--- src/rtl/z80_mem_ctrl_if.sv ---
// Z80 bus / SRAM signal bundle for the memory controller.
// The slave modport is the controller; the master side is the CPU and SRAM.
interface z80_mem_ctrl_if;
  logic        mreq_n;
  logic        rd_n;
  logic        wr_n;
  logic        map_cycle;
  logic [15:0] phys_addr;
  logic [7:0]  cpu_data_in;
  logic [7:0]  cpu_data_out;
  logic        cpu_data_oe;
  logic        wait_n;
  logic [15:0] sram_addr;
  logic [7:0]  sram_dout;
  logic [7:0]  sram_din;
  logic        sram_doe;
  logic        sram_ce_n;
  logic        sram_oe_n;
  logic        sram_we_n;
  logic        busy;

  modport master (
    output mreq_n, rd_n, wr_n, map_cycle, phys_addr, cpu_data_in, sram_din,
    input  cpu_data_out, cpu_data_oe, wait_n, sram_addr, sram_dout,
           sram_doe, sram_ce_n, sram_oe_n, sram_we_n, busy
  );

  modport slave (
    input  mreq_n, rd_n, wr_n, map_cycle, phys_addr, cpu_data_in, sram_din,
    output cpu_data_out, cpu_data_oe, wait_n, sram_addr, sram_dout,
           sram_doe, sram_ce_n, sram_oe_n, sram_we_n, busy
  );
endinterface

--- src/rtl/z80_mem_ctrl.sv ---
// Z80 to asynchronous SRAM bridge: synchronizes the bus strobes, stretches the
// CPU cycle with WAIT and sequences CE/OE/WE with a fixed strobe length.
//
// state  | meaning
// IDLE   | no access; waiting for a synchronized read or write
// SETUP  | address/data latched, CE asserted, write data driven
// ACCESS | OE or WE strobe for WAIT_CYCLES clocks
// DONE   | strobe released, read data captured, WAIT released
// HOLD   | SRAM deselected; read data held until the CPU ends the cycle
module z80_mem_ctrl #(
  parameter int WAIT_CYCLES = 2
) (
  input  logic           clk,
  input  logic           rst_n,
  z80_mem_ctrl_if.slave  bus
);

  typedef enum logic [2:0] {
    S_IDLE   = 3'd0,
    S_SETUP  = 3'd1,
    S_ACCESS = 3'd2,
    S_DONE   = 3'd3,
    S_HOLD   = 3'd4
  } state_t;

  localparam logic [3:0] LP_LAST = 4'(WAIT_CYCLES - 1);

  state_t      r_state;
  logic [1:0]  r_mreq_sync;
  logic [1:0]  r_rd_sync;
  logic [1:0]  r_wr_sync;
  logic [3:0]  r_cnt;
  logic        r_is_wr;
  logic        r_map;
  logic [15:0] r_sram_addr;
  logic [7:0]  r_sram_dout;
  logic [7:0]  r_cpu_data_out;
  logic        r_cpu_data_oe;
  logic        r_wait_n;
  logic        r_sram_doe;
  logic        r_ce_n;
  logic        r_oe_n;
  logic        r_we_n;
  logic        r_busy;

  logic        w_s_mreq_n;
  logic        w_s_rd_n;
  logic        w_s_wr_n;
  logic        w_start;

  always_ff @(posedge clk or negedge rst_n) begin
    if (!rst_n) begin
      r_mreq_sync <= 2'b11;
      r_rd_sync   <= 2'b11;
      r_wr_sync   <= 2'b11;
    end else begin
      r_mreq_sync <= {r_mreq_sync[0], bus.mreq_n};
      r_rd_sync   <= {r_rd_sync[0], bus.rd_n};
      r_wr_sync   <= {r_wr_sync[0], bus.wr_n};
    end
  end

  assign w_s_mreq_n = r_mreq_sync[1];
  assign w_s_rd_n   = r_rd_sync[1];
  assign w_s_wr_n   = r_wr_sync[1];
  // refresh (both high) and the illegal both-low combination never start a cycle
  assign w_start    = !w_s_mreq_n && (w_s_rd_n ^ w_s_wr_n);

  always_ff @(posedge clk or negedge rst_n) begin
    if (!rst_n) begin
      r_state        <= S_IDLE;
      r_cnt          <= 4'd0;
      r_is_wr        <= 1'b0;
      r_map          <= 1'b0;
      r_sram_addr    <= 16'h0000;
      r_sram_dout    <= 8'h00;
      r_cpu_data_out <= 8'h00;
      r_cpu_data_oe  <= 1'b0;
      r_wait_n       <= 1'b1;
      r_sram_doe     <= 1'b0;
      r_ce_n         <= 1'b1;
      r_oe_n         <= 1'b1;
      r_we_n         <= 1'b1;
      r_busy         <= 1'b0;
    end else begin
      case (r_state)
        S_IDLE: begin
          if (w_start) begin
            r_state     <= S_SETUP;
            r_sram_addr <= bus.phys_addr;
            r_sram_dout <= bus.cpu_data_in;
            r_is_wr     <= !w_s_wr_n;
            r_map       <= bus.map_cycle;
            r_wait_n    <= 1'b0;
            r_ce_n      <= bus.map_cycle;
            r_sram_doe  <= !w_s_wr_n;
            r_busy      <= 1'b1;
          end
        end
        S_SETUP: begin
          r_state <= S_ACCESS;
          r_cnt   <= 4'd0;
          r_oe_n  <= r_is_wr || r_map;
          r_we_n  <= !r_is_wr || r_map;
        end
        S_ACCESS: begin
          if (r_cnt == LP_LAST) begin
            r_state  <= S_DONE;
            r_oe_n   <= 1'b1;
            r_we_n   <= 1'b1;
            r_wait_n <= 1'b1;
            if (!r_is_wr) begin
              r_cpu_data_out <= r_map ? 8'hFF : bus.sram_din;
              r_cpu_data_oe  <= 1'b1;
            end
          end else begin
            r_cnt <= r_cnt + 4'd1;
          end
        end
        S_DONE: begin
          r_state       <= S_HOLD;
          r_ce_n        <= 1'b1;
          r_sram_doe    <= 1'b0;
          r_cpu_data_oe <= !r_is_wr && !w_s_rd_n;
        end
        S_HOLD: begin
          if (w_s_mreq_n) begin
            r_state       <= S_IDLE;
            r_busy        <= 1'b0;
            r_cpu_data_oe <= 1'b0;
          end else begin
            r_cpu_data_oe <= !r_is_wr && !w_s_rd_n;
          end
        end
        default: begin
          r_state <= S_IDLE;
          r_busy  <= 1'b0;
        end
      endcase
    end
  end

  assign bus.sram_addr    = r_sram_addr;
  assign bus.sram_dout    = r_sram_dout;
  assign bus.sram_doe     = r_sram_doe;
  assign bus.sram_ce_n    = r_ce_n;
  assign bus.sram_oe_n    = r_oe_n;
  assign bus.sram_we_n    = r_we_n;
  assign bus.cpu_data_out = r_cpu_data_out;
  assign bus.cpu_data_oe  = r_cpu_data_oe;
  assign bus.wait_n       = r_wait_n;
  assign bus.busy         = r_busy;

endmodule

--- src/flat_wrapper.sv ---
// flat-port wrapper written by rule: the top's interface ports become plain ports
module z80_mem_ctrl_flat 
#(
  parameter int WAIT_CYCLES = 2
)
  (clk, rst_n, bus_mreq_n, bus_rd_n, bus_wr_n, bus_map_cycle, bus_phys_addr, bus_cpu_data_in, bus_sram_din, bus_cpu_data_out, bus_cpu_data_oe, bus_wait_n, bus_sram_addr, bus_sram_dout, bus_sram_doe, bus_sram_ce_n, bus_sram_oe_n, bus_sram_we_n, bus_busy);
  z80_mem_ctrl_if bus_i ();
  input  logic clk;
  input  logic rst_n;
  input wire logic [$bits(bus_i.mreq_n)-1:0] bus_mreq_n;
  input wire logic [$bits(bus_i.rd_n)-1:0] bus_rd_n;
  input wire logic [$bits(bus_i.wr_n)-1:0] bus_wr_n;
  input wire logic [$bits(bus_i.map_cycle)-1:0] bus_map_cycle;
  input wire logic [$bits(bus_i.phys_addr)-1:0] bus_phys_addr;
  input wire logic [$bits(bus_i.cpu_data_in)-1:0] bus_cpu_data_in;
  input wire logic [$bits(bus_i.sram_din)-1:0] bus_sram_din;
  output wire logic [$bits(bus_i.cpu_data_out)-1:0] bus_cpu_data_out;
  output wire logic [$bits(bus_i.cpu_data_oe)-1:0] bus_cpu_data_oe;
  output wire logic [$bits(bus_i.wait_n)-1:0] bus_wait_n;
  output wire logic [$bits(bus_i.sram_addr)-1:0] bus_sram_addr;
  output wire logic [$bits(bus_i.sram_dout)-1:0] bus_sram_dout;
  output wire logic [$bits(bus_i.sram_doe)-1:0] bus_sram_doe;
  output wire logic [$bits(bus_i.sram_ce_n)-1:0] bus_sram_ce_n;
  output wire logic [$bits(bus_i.sram_oe_n)-1:0] bus_sram_oe_n;
  output wire logic [$bits(bus_i.sram_we_n)-1:0] bus_sram_we_n;
  output wire logic [$bits(bus_i.busy)-1:0] bus_busy;
  assign bus_i.mreq_n = bus_mreq_n;
  assign bus_i.rd_n = bus_rd_n;
  assign bus_i.wr_n = bus_wr_n;
  assign bus_i.map_cycle = bus_map_cycle;
  assign bus_i.phys_addr = bus_phys_addr;
  assign bus_i.cpu_data_in = bus_cpu_data_in;
  assign bus_i.sram_din = bus_sram_din;
  assign bus_cpu_data_out = bus_i.cpu_data_out;
  assign bus_cpu_data_oe = bus_i.cpu_data_oe;
  assign bus_wait_n = bus_i.wait_n;
  assign bus_sram_addr = bus_i.sram_addr;
  assign bus_sram_dout = bus_i.sram_dout;
  assign bus_sram_doe = bus_i.sram_doe;
  assign bus_sram_ce_n = bus_i.sram_ce_n;
  assign bus_sram_oe_n = bus_i.sram_oe_n;
  assign bus_sram_we_n = bus_i.sram_we_n;
  assign bus_busy = bus_i.busy;
  z80_mem_ctrl #(.WAIT_CYCLES(WAIT_CYCLES)) u_core (.clk(clk), .rst_n(rst_n), .bus(bus_i));
endmodule
--- config.mk ---
export PLATFORM = asap7
export DESIGN_NAME = z80_mem_ctrl_flat
export DESIGN_NICKNAME = d
export VERILOG_FILES = /design/src/rtl/z80_mem_ctrl_if.sv /design/src/rtl/z80_mem_ctrl.sv /design/src/flat_wrapper.sv
export SDC_FILE = /design/constraint.sdc
export NUM_CORES = 1
export LEC_CHECK = 0
export CORE_MARGIN = 1
export CORE_UTILIZATION = 35
export CORNER = TC
export DETAILED_ROUTE_END_ITERATION = 12
export DONT_BUFFER_PORTS = 1
export GPL_TIMING_DRIVEN = 1
export HOLD_SLACK_MARGIN = 2.0
export PLACE_DENSITY = 0.58
export RECOVER_POWER = 25
export SLEW_MARGIN = 30
export SYNTH_ARGS = -nofsm -noshare
export SYNTH_HDL_FRONTEND = slang
export SYNTH_SLANG_ARGS = --single-unit
--- constraint.sdc ---
# times in ps, capacitances in fF
create_clock -name clk -period 220 [get_ports clk]
set_input_delay 22 -clock clk [delete_from_list [all_inputs] [get_ports clk]]
set_output_delay 22 -clock clk [all_outputs]
set_load 0.5 [all_outputs]
-- Word-level counts from Yosys, hierarchy flattened
Index checks and enable logic that the tools add are counted.
- register bits after elaboration: 54
- input port bits: 38
- output and inout bits: 39
- word-level logic and storage cells: 77
- add/sub/neg operators: 1
- equal/unequal tests: 10
- multiplexer cells: 23
- bitwise logic cells: 3
- reduce and logical (&&, ||, !) cells: 23
- operators with widths (cell ; number):
    3-bit case mux with 5 select lines ; 1
    3-bit AND reduction ; 5
    1-bit case mux with 2 select lines ; 5
    1-bit two-way mux ; 9
    3-bit two-way mux ; 3
    8-bit two-way mux ; 1
    4-bit case mux with 2 select lines ; 1
    2-bit AND reduction ; 4
    3-bit by 2-bit == test with 1-bit output (second input constant) ; 2
    2-bit by 1-bit != test with 1-bit output (second input constant) ; 3
    1-bit case mux with 3 select lines ; 2
    2-bit nonzero test ; 3
    4-bit by 1-bit adder with 4-bit output (second input constant) ; 1
    4-bit by 1-bit == test with 1-bit output (second input constant) ; 1
    1-bit zero test ; 4
    4-bit two-way mux ; 1
    2-bit != test (second input constant) ; 2
    3-bit by 1-bit == test with 1-bit output (second input constant) ; 1
    3-bit == test (second input constant) ; 1
    3-bit zero test ; 1
    3-bit nonzero test ; 1
    3-bit OR reduction ; 1
    1-bit logical AND ; 2
    1-bit logical OR ; 2
    2 further kinds ; 3

-- Longest topological paths before layout
Gate-level depths: netlist of run 1.
- word-level depth: 4
- depth in mapped cells: 7
- gate-level depth less buffers: 4

-- Worst setup path before layout of run 1
OpenSTA, ideal clock, no wires.
- path kind: reg-to-reg
- from: register u_core.r_state[2]
- to: register u_core.r_map
- setup time: 18.9 ps
- data arrival time: 199.1 ps
- data required time: 201.1 ps
- path slack: 2.0 ps
- stages on the path, launching flop included: 7
- path buffers: 3
- clock period less this slack: 218.0 ps
- cells stage by stage: DFFASRHQNx1 BUFx6f AND4x1 BUFx6f BUFx3 AND3x1 AO21x2
- longest elaborated chain between the ends: 2
- RTL lines (item ; RTL line ; text):
    from (decl) ; z80_mem_ctrl.sv:28 ; state_t r_state;
    from (signal assigned) ; z80_mem_ctrl.sv:71 ; r_state <= S_IDLE;
    from (signal assigned) ; z80_mem_ctrl.sv:89 ; r_state <= S_SETUP;
    from (signal assigned) ; z80_mem_ctrl.sv:101 ; r_state <= S_ACCESS;
    3-bit zero test ; z80_mem_ctrl.sv:86 ; case (r_state)
    2-bit AND reduction (no line) ; n/a ;
    to (signal assigned) ; z80_mem_ctrl.sv:93 ; r_map <= bus.map_cycle;
    to (decl) ; z80_mem_ctrl.sv:34 ; logic r_map;
Every way passes these cells.
A chain may end at the register's enable or synchronous reset.

-- Worst setup path in the final report of run 1
- from: register u_core.r_state[0]
- to: register u_core.r_cpu_data_out[1] (netlist: u_core.bus.cpu_data_out[1])
- longest elaborated chain between the ends: 2
- RTL lines (item ; RTL line ; text):
    3-bit by 2-bit == test with 1-bit output ; z80_mem_ctrl.sv:86 ;
    3-bit AND reduction (no line) ; n/a ;
    to (signal assigned) ; z80_mem_ctrl.sv:113 ; r_cpu_data_out <= r_map ? 8'hFF : bus.sram_din;
    to (decl) ; z80_mem_ctrl.sv:37 ; logic [7:0] r_cpu_data_out;
Every way passes these cells.

==> implementation parameters, run 1 <==
Parameter                              Value

Clock network
  Clock latency at the later pin of the worst-skew pair ... 60 ps
  Deepest level of the CTS H-tree ... 2
  Root cell of the clock tree ... BUFx2
  Total clock sinks ... 54
  CTS clk-pin slew, worst paths ... 50 ps
  Cts bufs inserted ... 5
  TritonCTS clock tree ... built
  Worst-case clock buffer depth ... 2

Worst hold path
  Path category of the worst min-delay check ... in -> reg

Drt
  Final antenna-violating net count ... 0
  Via density per instance ... 5.76
  Routed length per instance ... 1.60 um
  DR vias ... 2797
  Routed wire length ... 778 um
  Number of iterations in the first detailed-routing pass ... 3
  DRC errors left ... 0
  Violation count after the first detailed-routing iteration ... 64

Cells and area
  Final cell utilization of the core ... 0.497
  # diodes ... 0
  Fillers ... 534
  Total number of nets in the final design ... 449
  Final design instance area without fill ... 49.8 sq um
  Area growth syn-to-layout ... 39.6%
  Fraction of final layout cells sized beyond drive strength 1 ... 0.420

Floorplanning
  IO Count ... 77
  Initial Utilization ... 0.356
  Standard-cell row count ... 37
  Floorplan die area ... 146 sq um
  Placeable Area ... 100 sq um
  Die boundary height ... 12.1 um
  Die width ... 12.1 um

Global route
  Global-route wire length before repair ... 1250 um
  Vias in the first global route ... 2648
  Total congestion overflow after global routing ... 0
  Global-route usage over all layers ... 0.0653
  Largest net degree at the start of global routing ... 55

STA
  Transition time at the pin with the least slew margin ... 241 ps
  Max-slew headroom at the worst pin ... 0.247
  Final worst path period need ... 220 ps
  Final worst slack ... -0.166 ps
  Slew Viols, Final ... 0
  Largest clock skew in the final design ... 7.32 ps
  Final worst path period share ... 1.00
  TNS Setup ... -0.166 ps
  Unrepaired setup endpoints after global routing ... true
  Hold Fails Final Rpt ... 0
  Maximum achievable frequency ... 4.54 GHz
  Setup violations, final ... 1

Synthesis
  Flop and latch count out of synthesis ... 54
  Commonest cells post-synth ... DFFASRHQNx1 (54), INVx1 (52), AND3x1 (28)
  Post-synthesis cell count ... 236
  Distinct cells, synth ... 28
  Number of warnings printed during yosys synthesis ... 1
  Post-synth ARST share ... 1.00
  Most used flip-flop cell after synthesis ... DFFASRHQNx1
  Cells taking the most area after synthesis ... DFFASRHQNx1 (57%), AND3x1 (6.9%), INVx1 (6.4%), AO21x1 (4.7%), OR3x1 (3.7%)
  Area fraction of the dominant cell type after synthesis ... 0.574
  Dominant cell type by area after synthesis ... DFFASRHQNx1
  Mean instance size in the synthesized netlist ... 0.151 sq um
  Area of the mapped netlist ... 35.7 sq um
  Share of the yosys chip area belonging to registers ... 0.574
  Leading cell type by number of instances after synthesis ... DFFASRHQNx1

Worst setup path
  Largest driver fanout on the critical path ... 6
  Crit start category ... flop
  Required @ worst endpoint ... 263 ps
  Slowest Stage Delay on Critical Path ... 74 ps
  Crit path max-delay family ... simple AND/OR/NAND/NOR gates
  Kind of capture point of the worst setup path ... flop
  Critical-path cell list ... BUFx6f -> AND3x4 -> NAND3x2 -> OR3x1 -> OA21x2
  Data arrival time at the worst-slack endpoint ... 263 ps
  Highest-delay cell along the critical path ... DFFASRHQNx1
  Critical path class ... reg -> reg
  Critical path buffers and inverters ... 1

Placed design
  Port bufs ... 0
  Placed Instance Area ... 40.4 sq um
  Placement-stage worst setup slack ... -0.975 ps
  Weighted congestion reported at the end of routability-driven placement ... 0.534
  DPL Wire Length ... 508 um

Power and ir drop
  Worst vdd rail ir drop ... 7.26 mV
  Power density normalized to cell area ... 24700 nW/um^2
  Cell leakage power ... 33.7 nW

Status
  Run status ... complete, but fails checks
  Violations in the final reports ... negative setup slack

Job
  Count of max-cap constraint violations ... 0
-- cells in the final DEF, fill, tap and decap left out --
master	count
AND3x2	1
OR2x2	1
AO21x1	19
INVx4	1
TIEHIx1	54
NOR2x2	1
OA21x2	12
BUFx3	14
NAND2x1	6
BUFx2	112
XOR2x2	2
AO21x2	10
OR3x1	15
NAND2x2	1
DFFASRHQNx1	54
AND3x1	25
OAI21x1	4
AND2x4	2
AND4x1	1
BUFx6f	6
AND4x2	1
NAND3x2	2
OA211x2	1
AND2x2	3
AND5x1	2
INVx3	1
AOI21x1	4
INVx1	52
AO32x1	2
AND3x4	2
OR5x1	1
-- flip-flops by register name (all words and copies together), names as in the netlist --
name / flops
u_core.r_state: 3
u_core.r_cnt: 4
u_core.bus.cpu_data_oe: 1
u_core.r_wr_sync: 2
u_core.r_is_wr: 1
u_core.r_mreq_sync: 2
u_core.bus.sram_addr: 16
u_core.bus.sram_ce_n: 1
u_core.bus.wait_n: 1
u_core.bus.sram_we_n: 1
u_core.r_rd_sync: 2
u_core.bus.cpu_data_out: 8
u_core.bus.busy: 1
u_core.bus.sram_dout: 8
u_core.r_map: 1
u_core.bus.sram_doe: 1
u_core.bus.sram_oe_n: 1
-- cell families after synthesis --
family | after synthesis | share of synthesized area
AO/OA/AOI/OAI | 52 | 0.145
XOR/XNOR | 2 | 0.00899
buffers and inverters | 64 | 0.107
flip-flops | 54 | 0.574
other | 1 | 0.00123
AND/OR/NAND/NOR | 63 | 0.163
-- where the power goes --
| group | internal (mW) | switching (mW) | leakage [nW] |
|---|---|---|---|
| logic | 0.300 | 0.307 | 23.8 |
| registers | 0.448 | 0.0536 | 9.36 |
| clock network | 0.0321 | 0.0917 | 0.588 |
| total | 0.780 | 0.452 | 33.7 |
-- through the flow --
stage                     power, mW  std cells  hold WS [ps]
after floorplan               0.960        289         -4.67
after global placement         1.03        368          2.75
after detailed placement       1.03        368          2.77
after CTS                      1.20        477          2.28
after global routing           1.28        486          2.54
final                          1.23        486          5.95
-- per-layer routing --
metal,share of wire,wire (um),global-route usage,vias up
M7,0,0,0,-
M6,0,0,0,0
M5,0.063,49,0.0240,0
M4,0.080,62,0.0219,51
M3,0.47,369,0.131,176
M2,0.38,297,0.144,1518
M1,-,-,-,1052
-- worst min-delay path: stages --
cell and delay [ps]:
BUFx2 15, BUFx2 17, AND3x1 14, AO21x2 20
-- worst paths after layout --
| kind | to | cells past startpoint | startpoint | slack [ps] |
|---|---|---|---|---|
| setup / recovery | u_core.bus.cpu_data_out[1]$_DFFE_PN0P_ | 5 | u_core.r_state[0]$_DFFE_PN0P_ | -0.2 |
| hold / removal | u_core.bus.sram_addr[2]$_DFFE_PN0P_ | 4 | bus_phys_addr[2] | 6 |
| setup reg to reg | u_core.bus.cpu_data_out[1]$_DFFE_PN0P_ | 5 | u_core.r_state[0]$_DFFE_PN0P_ | -0.2 |
| hold reg to reg | u_core.r_mreq_sync[1]$_DFF_PN1_ | 1 | u_core.r_mreq_sync[0]$_DFF_PN1_ | 41 |
| max in group asynchronous | u_core.bus.sram_ce_n$_DFFE_PN1P_ | 3 | rst_n | 85 |
| min in group asynchronous | u_core.r_cnt[3]$_DFFE_PN0P_ | 3 | rst_n | 37 |
-- final cells by class --
| type | count | area (sq um) | share of cell area |
|---|---|---|---|
| sequential | 54 | 20.5 | 0.411 |
| multi-input combinational | 118 | 12.1 | 0.243 |
| timing repair buffer | 126 | 9.83 | 0.197 |
| tie | 54 | 2.36 | 0.0474 |
| inverter | 52 | 2.27 | 0.0457 |
| tap | 74 | 2.16 | 0.0433 |
| clock buffer | 6 | 0.437 | 0.00878 |
| clock inverter | 2 | 0.160 | 0.00322 |
-- repair_timing --
action                                 4_1_cts  5_1_grt
resized for setup                            5        5
hold buffers                               101        5
setup buffers                                0        3
pin swaps                                    1       11
cloned                                       0        1
setup endpoints to repair                   35       32
endpoints found under the hold margin       91       46
No activity file was read; power rests on OpenSTA's default activity.
==> inputs of run 2 (changes only) <==
CTS_BUF_LIST = BUFx4_ASAP7_75t_R   (was unset)
==> run 2 against run 1 <==
Effect of this change: the flow now finishes without violations; final area down 4.5%; flip-flop and latch count unchanged; fmax up 2.7%; critical path depth down 1; total power down 0.95%; clock power up 17%; critical path type unchanged; non-clock buffer count down 29; largest cell class unchanged; via count down 6.8%.
==> implementation parameters, run 2 (same netlist as run 1, synthesis figures left out) <==
Parameter                              Value

Cells and area
  Most common library cell in the layout ignoring fill and taps ... BUFx2
  Total number of nets in the final design ... 420 (-6.5%)
  Area of the multi-input gates ... 11.8 sq um (-2.4%)
  Fillers ... 553 (+3.6%)
  FF/Latch Area ... 20.5 sq um (unchanged)
  # diodes ... 0 (unchanged)
  Final cell utilization of the core ... 0.474 (-0.0224)
  Number of non-filler instances in the completed layout ... 457 (-6.0%)
  Highest-count cells in the layout ignoring fill and taps ... BUFx2 (79), DFFASRHQNx1 (54), TIEHIx1 (54)
  Final design instance area without fill ... 47.6 sq um (-4.5%)
  Largest register FFs ... 16 (unchanged)
  Area growth syn-to-layout ... 33.3%
  Fraction of final layout cells sized beyond drive strength 1 ... 0.373 (-0.0465)

Global route
  Largest net degree at the start of global routing ... 55 (unchanged)
  Global-route usage over all layers ... 0.0631 (-0.00220)
  Vias in the first global route ... 2571 (-2.9%)
  Total congestion overflow after global routing ... 0 (unchanged)
  Global-route wire length before repair ... 1210 um (-3.2%)

Drt
  Final antenna-violating net count ... 0 (unchanged)
  Violation count after the first detailed-routing iteration ... 86 (+34%)
  Via density per instance ... 5.70 (-0.88%)
  Routed wire length ... 737 um (-5.3%)
  DRC errors left ... 0 (unchanged)
  Routed length per instance ... 1.61 um (+0.74%)
  Number of iterations in the first detailed-routing pass ... 2 (-1)
  DR vias ... 2607 (-6.8%)

Power and ir drop
  Power density normalized to cell area ... 25600 nW/um^2 (+3.7%)
  Cell leakage power ... 31.6 nW (-6.2%)
  Total power ... 1.22 mW (-0.95%)
  Worst vdd rail ir drop ... 7.10 mV (-2.2%)

Worst setup path
  Largest driver fanout on the critical path ... 14 (+8)
  Critical path class ... reg -> reg
  Required @ worst endpoint ... 262 ps (about the same)
  Crit start category ... flop
  Data arrival time at the worst-slack endpoint ... 256 ps (-7 ps)
  Kind of capture point of the worst setup path ... flop
  Reg2reg setup slack ... 6 ps (+6 ps)

STA
  Max-slew headroom at the worst pin ... 0.185 (-0.0623)
  Largest clock skew in the final design ... 4.34 ps (-2.98 ps)
  Transition time at the pin with the least slew margin ... 261 ps (+19.9 ps)
  Setup violations, final ... 0 (-1)
  Maximum achievable frequency ... 4.66 GHz (+2.7%)
  Hold Fails Final Rpt ... 0 (unchanged)
  Final worst path period share ... 0.975 (-0.0260)
  Unrepaired setup endpoints after global routing ... true
  Slew Viols, Final ... 0 (unchanged)
  Final worst path period need ... 214 ps (-5.72 ps)
  Final worst slack ... 5.56 ps (+5.72 ps)

Placed design
  Placed cell count ... 368 (unchanged)
  Placement-stage worst setup slack ... -0.975 ps (unchanged)
  Port bufs ... 0 (unchanged)
  Placed Instance Area ... 40.4 sq um (unchanged)
  Weighted congestion reported at the end of routability-driven placement ... 0.534 (unchanged)
  DPL Wire Length ... 508 um (unchanged)

Floorplanning
  IO Count ... 77 (unchanged)
  Placeable Area ... 100 sq um (unchanged)
  Die boundary height ... 12.1 um (unchanged)
  Standard-cell row count ... 37 (unchanged)
  Floorplan die area ... 146 sq um (unchanged)
  Die width ... 12.1 um (unchanged)
  Initial Utilization ... 0.356 (unchanged)

Worst hold path
  Path category of the worst min-delay check ... in -> reg

Clock network
  Cts bufs inserted ... 5 (unchanged)
  Worst-case clock buffer depth ... 2 (unchanged)
  Clock latency at the later pin of the worst-skew pair ... 59 ps (about the same)
  Root cell of the clock tree ... BUFx4
  Total clock sinks ... 54 (unchanged)
  TritonCTS clock tree ... built
  Count of buffers added by post-CTS timing repair for setup ... 0 (unchanged)
  Deepest level of the CTS H-tree ... 2 (unchanged)
  CTS clk-pin slew, worst paths ... 30 ps (-20 ps)

Status
  Run status ... complete, no violations

Job
  Count of max-cap constraint violations ... 0 (unchanged)
[run 2: power by group]
group | internal [mW] | leakage (nW) | total (mW) | switching [mW]
Sequential | 0.450 | 9.36 | 0.503 | 0.0535
Combinational | 0.279 | 21.4 | 0.572 | 0.293
Clock | 0.0537 | 0.895 | 0.145 | 0.0914
[run 2: worst max-delay path: stages, from the launching register on]
cell and delay (ps):
DFFASRHQNx1 67, AND4x2 54, BUFx6f 30, AND3x1 27
AO21x1 17
[run 2: cell type report]
type	instances	share of cell area
timing repair buffer	97	0.162
sequential	54	0.430
clock buffer	6	0.0129
tap	74	0.0454
inverter	52	0.0478
clock inverter	2	0.00337
tie	54	0.0496
multi-input combinational	118	0.249
[run 2: routing by layer]
layer  GRT usage  wire (um)  up-vias
M1             -          -      995
M2         0.141        278     1403
M3         0.127        355      160
M4        0.0211         63       49
M5        0.0210         40        0
M6             0          0        0
M7             0          0        -
[run 2: stage by stage]
stage | TNS, ps | hold slack [ps]
5_1_grt | -2.16 | 2.51
6_report | 0 | 4.49
3_5_place_dp | -0.975 | 2.77
2_1_floorplan | 0 | -4.67
3_3_place_gp | 0 | 2.75
4_1_cts | 0 | 2.15
[run 2: timing repair]
item / in CTS / in global routing
endpoints found under the setup margin: 29 / 12
pin swaps: 0 / 5
endpoints found under the hold margin: 91 / 2
hold buffers: 78 / 2
gates cloned: 0 / 1
[run 2: final timing paths]
check	startpoint	to	cells past startpoint
worst max-delay path	u_core.r_state[1]$_DFFE_PN0P_	u_core.bus.sram_addr[11]$_DFFE_PN0P_	4
worst min-delay path	bus_sram_din[0]	u_core.bus.cpu_data_out[0]$_DFFE_PN0P_	3
worst max register to register	u_core.r_state[1]$_DFFE_PN0P_	u_core.bus.sram_addr[11]$_DFFE_PN0P_	4
worst min register to register	u_core.r_mreq_sync[0]$_DFF_PN1_	u_core.r_mreq_sync[1]$_DFF_PN1_	1
max in group asynchronous	rst_n	u_core.bus.sram_oe_n$_DFFE_PN1P_	3
min in group asynchronous	rst_n	u_core.r_cnt[3]$_DFFE_PN0P_	3
==> inputs of run 3 (changes only) <==
GPL_TIMING_DRIVEN = 0   (was 1)
==> run 3 against run 2 <==
Effect of this change: the flow now finishes with violations (negative setup slack); cell count rose by 2.2%; total power rose by 3.4%; fmax is 4.2% lower; clock-buffer cell count decreased by 1; clock skew fell by 1.3 ps; register-to-register slack worse by 9 ps; via count up 2.6%; setup slack worse by 9.3 ps; sequential power about the same; core utilization is 1.3 points higher; critical endpoint is now u_core.bus.sram_addr[0]$_DFFE_PN0P_; largest cell class unchanged.
==> implementation parameters, run 3 (same netlist as run 1, synthesis figures left out) <==
Parameter                              Value

Clock network
  Clock latency at the later pin of the worst-skew pair ... 58 ps (about the same)
  Root cell of the clock tree ... BUFx4
  Total clock sinks ... 54 (unchanged)
  CTS clk-pin slew, worst paths ... 31 ps (about the same)
  Worst-case clock buffer depth ... 2 (unchanged)
  Cts bufs inserted ... 5 (unchanged)
  TritonCTS clock tree ... built
  Deepest level of the CTS H-tree ... 2 (unchanged)

Placed design
  Placed Instance Area ... 40.2 sq um (-0.69%)
  Port bufs ... 0 (unchanged)
  DPL Wire Length ... 499 um (-1.8%)
  Placement-stage worst setup slack ... -12.1 ps (-11.1 ps)
  Weighted congestion reported at the end of routability-driven placement ... 0.539 (+0.97%)

Worst setup path
  Critical path buffers and inverters ... 4 (+3)
  Slowest Stage Delay on Critical Path ... 65 ps (-2 ps)
  Largest driver fanout on the critical path ... 7 (-7)
  Required @ worst endpoint ... 263 ps (+2 ps)
  Most Frequent Cell on Critical Path ... BUFx6f
  Kind of capture point of the worst setup path ... flop
  Critical path class ... reg -> reg
  Highest-delay cell along the critical path ... DFFASRHQNx1
  Crit start category ... flop
  Data arrival time at the worst-slack endpoint ... 267 ps (+11 ps)
  Critical-path cell list ... BUFx6f -> AND4x1 -> BUFx6f -> NAND2x2 -> BUFx12f -> BUFx6f -> AO21x2
  Crit path max-delay family ... buffers and inverters

Drt
  DR vias ... 2675 (+2.6%)
  Routed length per instance ... 1.64 um (+1.8%)
  DRC errors left ... 0 (unchanged)
  Via density per instance ... 5.73 (+0.41%)
  Number of iterations in the first detailed-routing pass ... 4 (+2)
  Violation count after the first detailed-routing iteration ... 35 (-59%)
  Final antenna-violating net count ... 0 (unchanged)
  Routed wire length ... 767 um (+4.1%)

Global route
  M2 Resource Use GR ... 0.133 (-0.00832)
  Total congestion overflow after global routing ... 0 (unchanged)
  GRT busiest layer ... M3
  Global-route wire length before repair ... 1220 um (+1.4%)
  Largest net degree at the start of global routing ... 55 (unchanged)
  Global-route usage over all layers ... 0.0643 (+0.00122)
  Vias in the first global route ... 2563 (-0.31%)
  M3 capacity usage during global routing ... 0.139 (+0.0120)
  GR M4 Demand/Resource ... 0.0230 (+0.00189)

Cells and area
  Fraction of final layout cells sized beyond drive strength 1 ... 0.384 (+0.0109)
  Highest-count cells in the layout ignoring fill and taps ... BUFx2 (82), DFFASRHQNx1 (54), TIEHIx1 (54)
  Final design instance area without fill ... 48.9 sq um (+2.8%)
  Most common library cell in the layout ignoring fill and taps ... BUFx2
  Total number of nets in the final design ... 430 (+2.4%)
  Area growth syn-to-layout ... 37.0%
  # diodes ... 0 (unchanged)
  Largest register FFs ... 16 (unchanged)
  Fillers ... 529 (-4.3%)
  Final cell utilization of the core ... 0.487 (+0.0131)

STA
  Final worst path period share ... 1.02 (+0.0424)
  Final worst slack ... -3.76 ps (-9.32 ps)
  Setup violations, final ... 28 (+28)
  Maximum achievable frequency ... 4.47 GHz (-4.2%)
  Slew Viols, Final ... 0 (unchanged)
  Final worst path period need ... 224 ps (+9.32 ps)
  Unrepaired setup endpoints after global routing ... true
  Hold Fails Final Rpt ... 0 (unchanged)
  Transition time at the pin with the least slew margin ... 250 ps (-10.4 ps)
  Max-slew headroom at the worst pin ... 0.217 (+0.0326)
  Largest clock skew in the final design ... 3.06 ps (-1.28 ps)

Floorplanning
  Placeable Area ... 100 sq um (unchanged)
  Die boundary height ... 12.1 um (unchanged)
  Initial Utilization ... 0.356 (unchanged)
  Die width ... 12.1 um (unchanged)
  Floorplan die area ... 146 sq um (unchanged)
  IO Count ... 77 (unchanged)
  Standard-cell row count ... 37 (unchanged)

Status
  Violations in the final reports ... negative setup slack
  Run status ... complete, but fails checks

Job
  Count of max-cap constraint violations ... 0 (unchanged)

Worst hold path
  Path category of the worst min-delay check ... in -> reg

Power and ir drop
  Worst vdd rail ir drop ... 6.93 mV (-2.4%)
  Total power ... 1.26 mW (+3.4%)
  Power density normalized to cell area ... 25800 nW/um^2 (+0.61%)
  Cell leakage power ... 34.2 nW (+8.0%)
run 3: final timing paths:
check | startpoint | end | slack, ps | depth (start not counted)
min in group asynchronous | rst_n | u_core.r_cnt[2]$_DFFE_PN0P_ | 25 | 2
max | u_core.r_state[2]$_DFFE_PN0P_ | u_core.bus.sram_addr[0]$_DFFE_PN0P_ | -4 | 7
max in group asynchronous | rst_n | u_core.bus.sram_ce_n$_DFFE_PN1P_ | 87 | 2
min | bus_cpu_data_in[5] | u_core.bus.sram_dout[5]$_DFFE_PN0P_ | 7 | 4
max reg2reg | u_core.r_state[2]$_DFFE_PN0P_ | u_core.bus.sram_addr[0]$_DFFE_PN0P_ | -4 | 7
min reg2reg | u_core.r_rd_sync[0]$_DFF_PN1_ | u_core.r_rd_sync[1]$_DFF_PN1_ | 47 | 1
run 3: stage by stage:
step | cells | hold WS (ps) | setup TNS (ps)
5_1_grt | 467 | 5.85 | -229
4_1_cts | 462 | 2.30 | -71.5
3_5_place_dp | 363 | 2.94 | -228
6_report | 467 | 6.94 | -61.4
2_1_floorplan | 289 | -4.67 | 0
3_3_place_gp | 363 | 2.94 | -203
run 3: final cells by class:
class | instances | area (sq um) | share of cell area
multi-input cells | 118 | 11.9 | 0.243
clock inverters | 3 | 0.204 | 0.00418
well taps | 74 | 2.16 | 0.0441
repair buffers | 95 | 7.30 | 0.149
plain buffers | 12 | 1.74 | 0.0355
inverters | 52 | 2.27 | 0.0465
flip-flops and latches | 54 | 20.5 | 0.419
clock buffers | 5 | 0.510 | 0.0104
tie cells | 54 | 2.36 | 0.0483
run 3: per-layer routing:
metal / up-vias / wire [um]
M7: - / 0
M6: 0 / 0
M5: 0 / 40
M4: 53 / 60
M3: 172 / 381
M2: 1435 / 284
M1: 1015 / -
run 3: repair_timing:
action	in CTS	in global routing
setup buffers	11	2
setup endpoints to repair	33	33
hold buffers	79	2
cloned	1	1
gates resized for setup	11	4
hold endpoints to repair	91	45
pin swaps	5	6
run 3: power by group:
group | internal [mW] | switching, mW
Sequential | 0.450 | 0.0533
Combinational | 0.318 | 0.303
Clock | 0.0462 | 0.0911
run 3: worst register-to-register path: stages (launching register included):
cell and delay (ps):
DFFASRHQNx1 65, BUFx6f 25, AND4x1 19, BUFx6f 22, NAND2x2 18, BUFx12f 22
BUFx6f 18, AO21x2 20
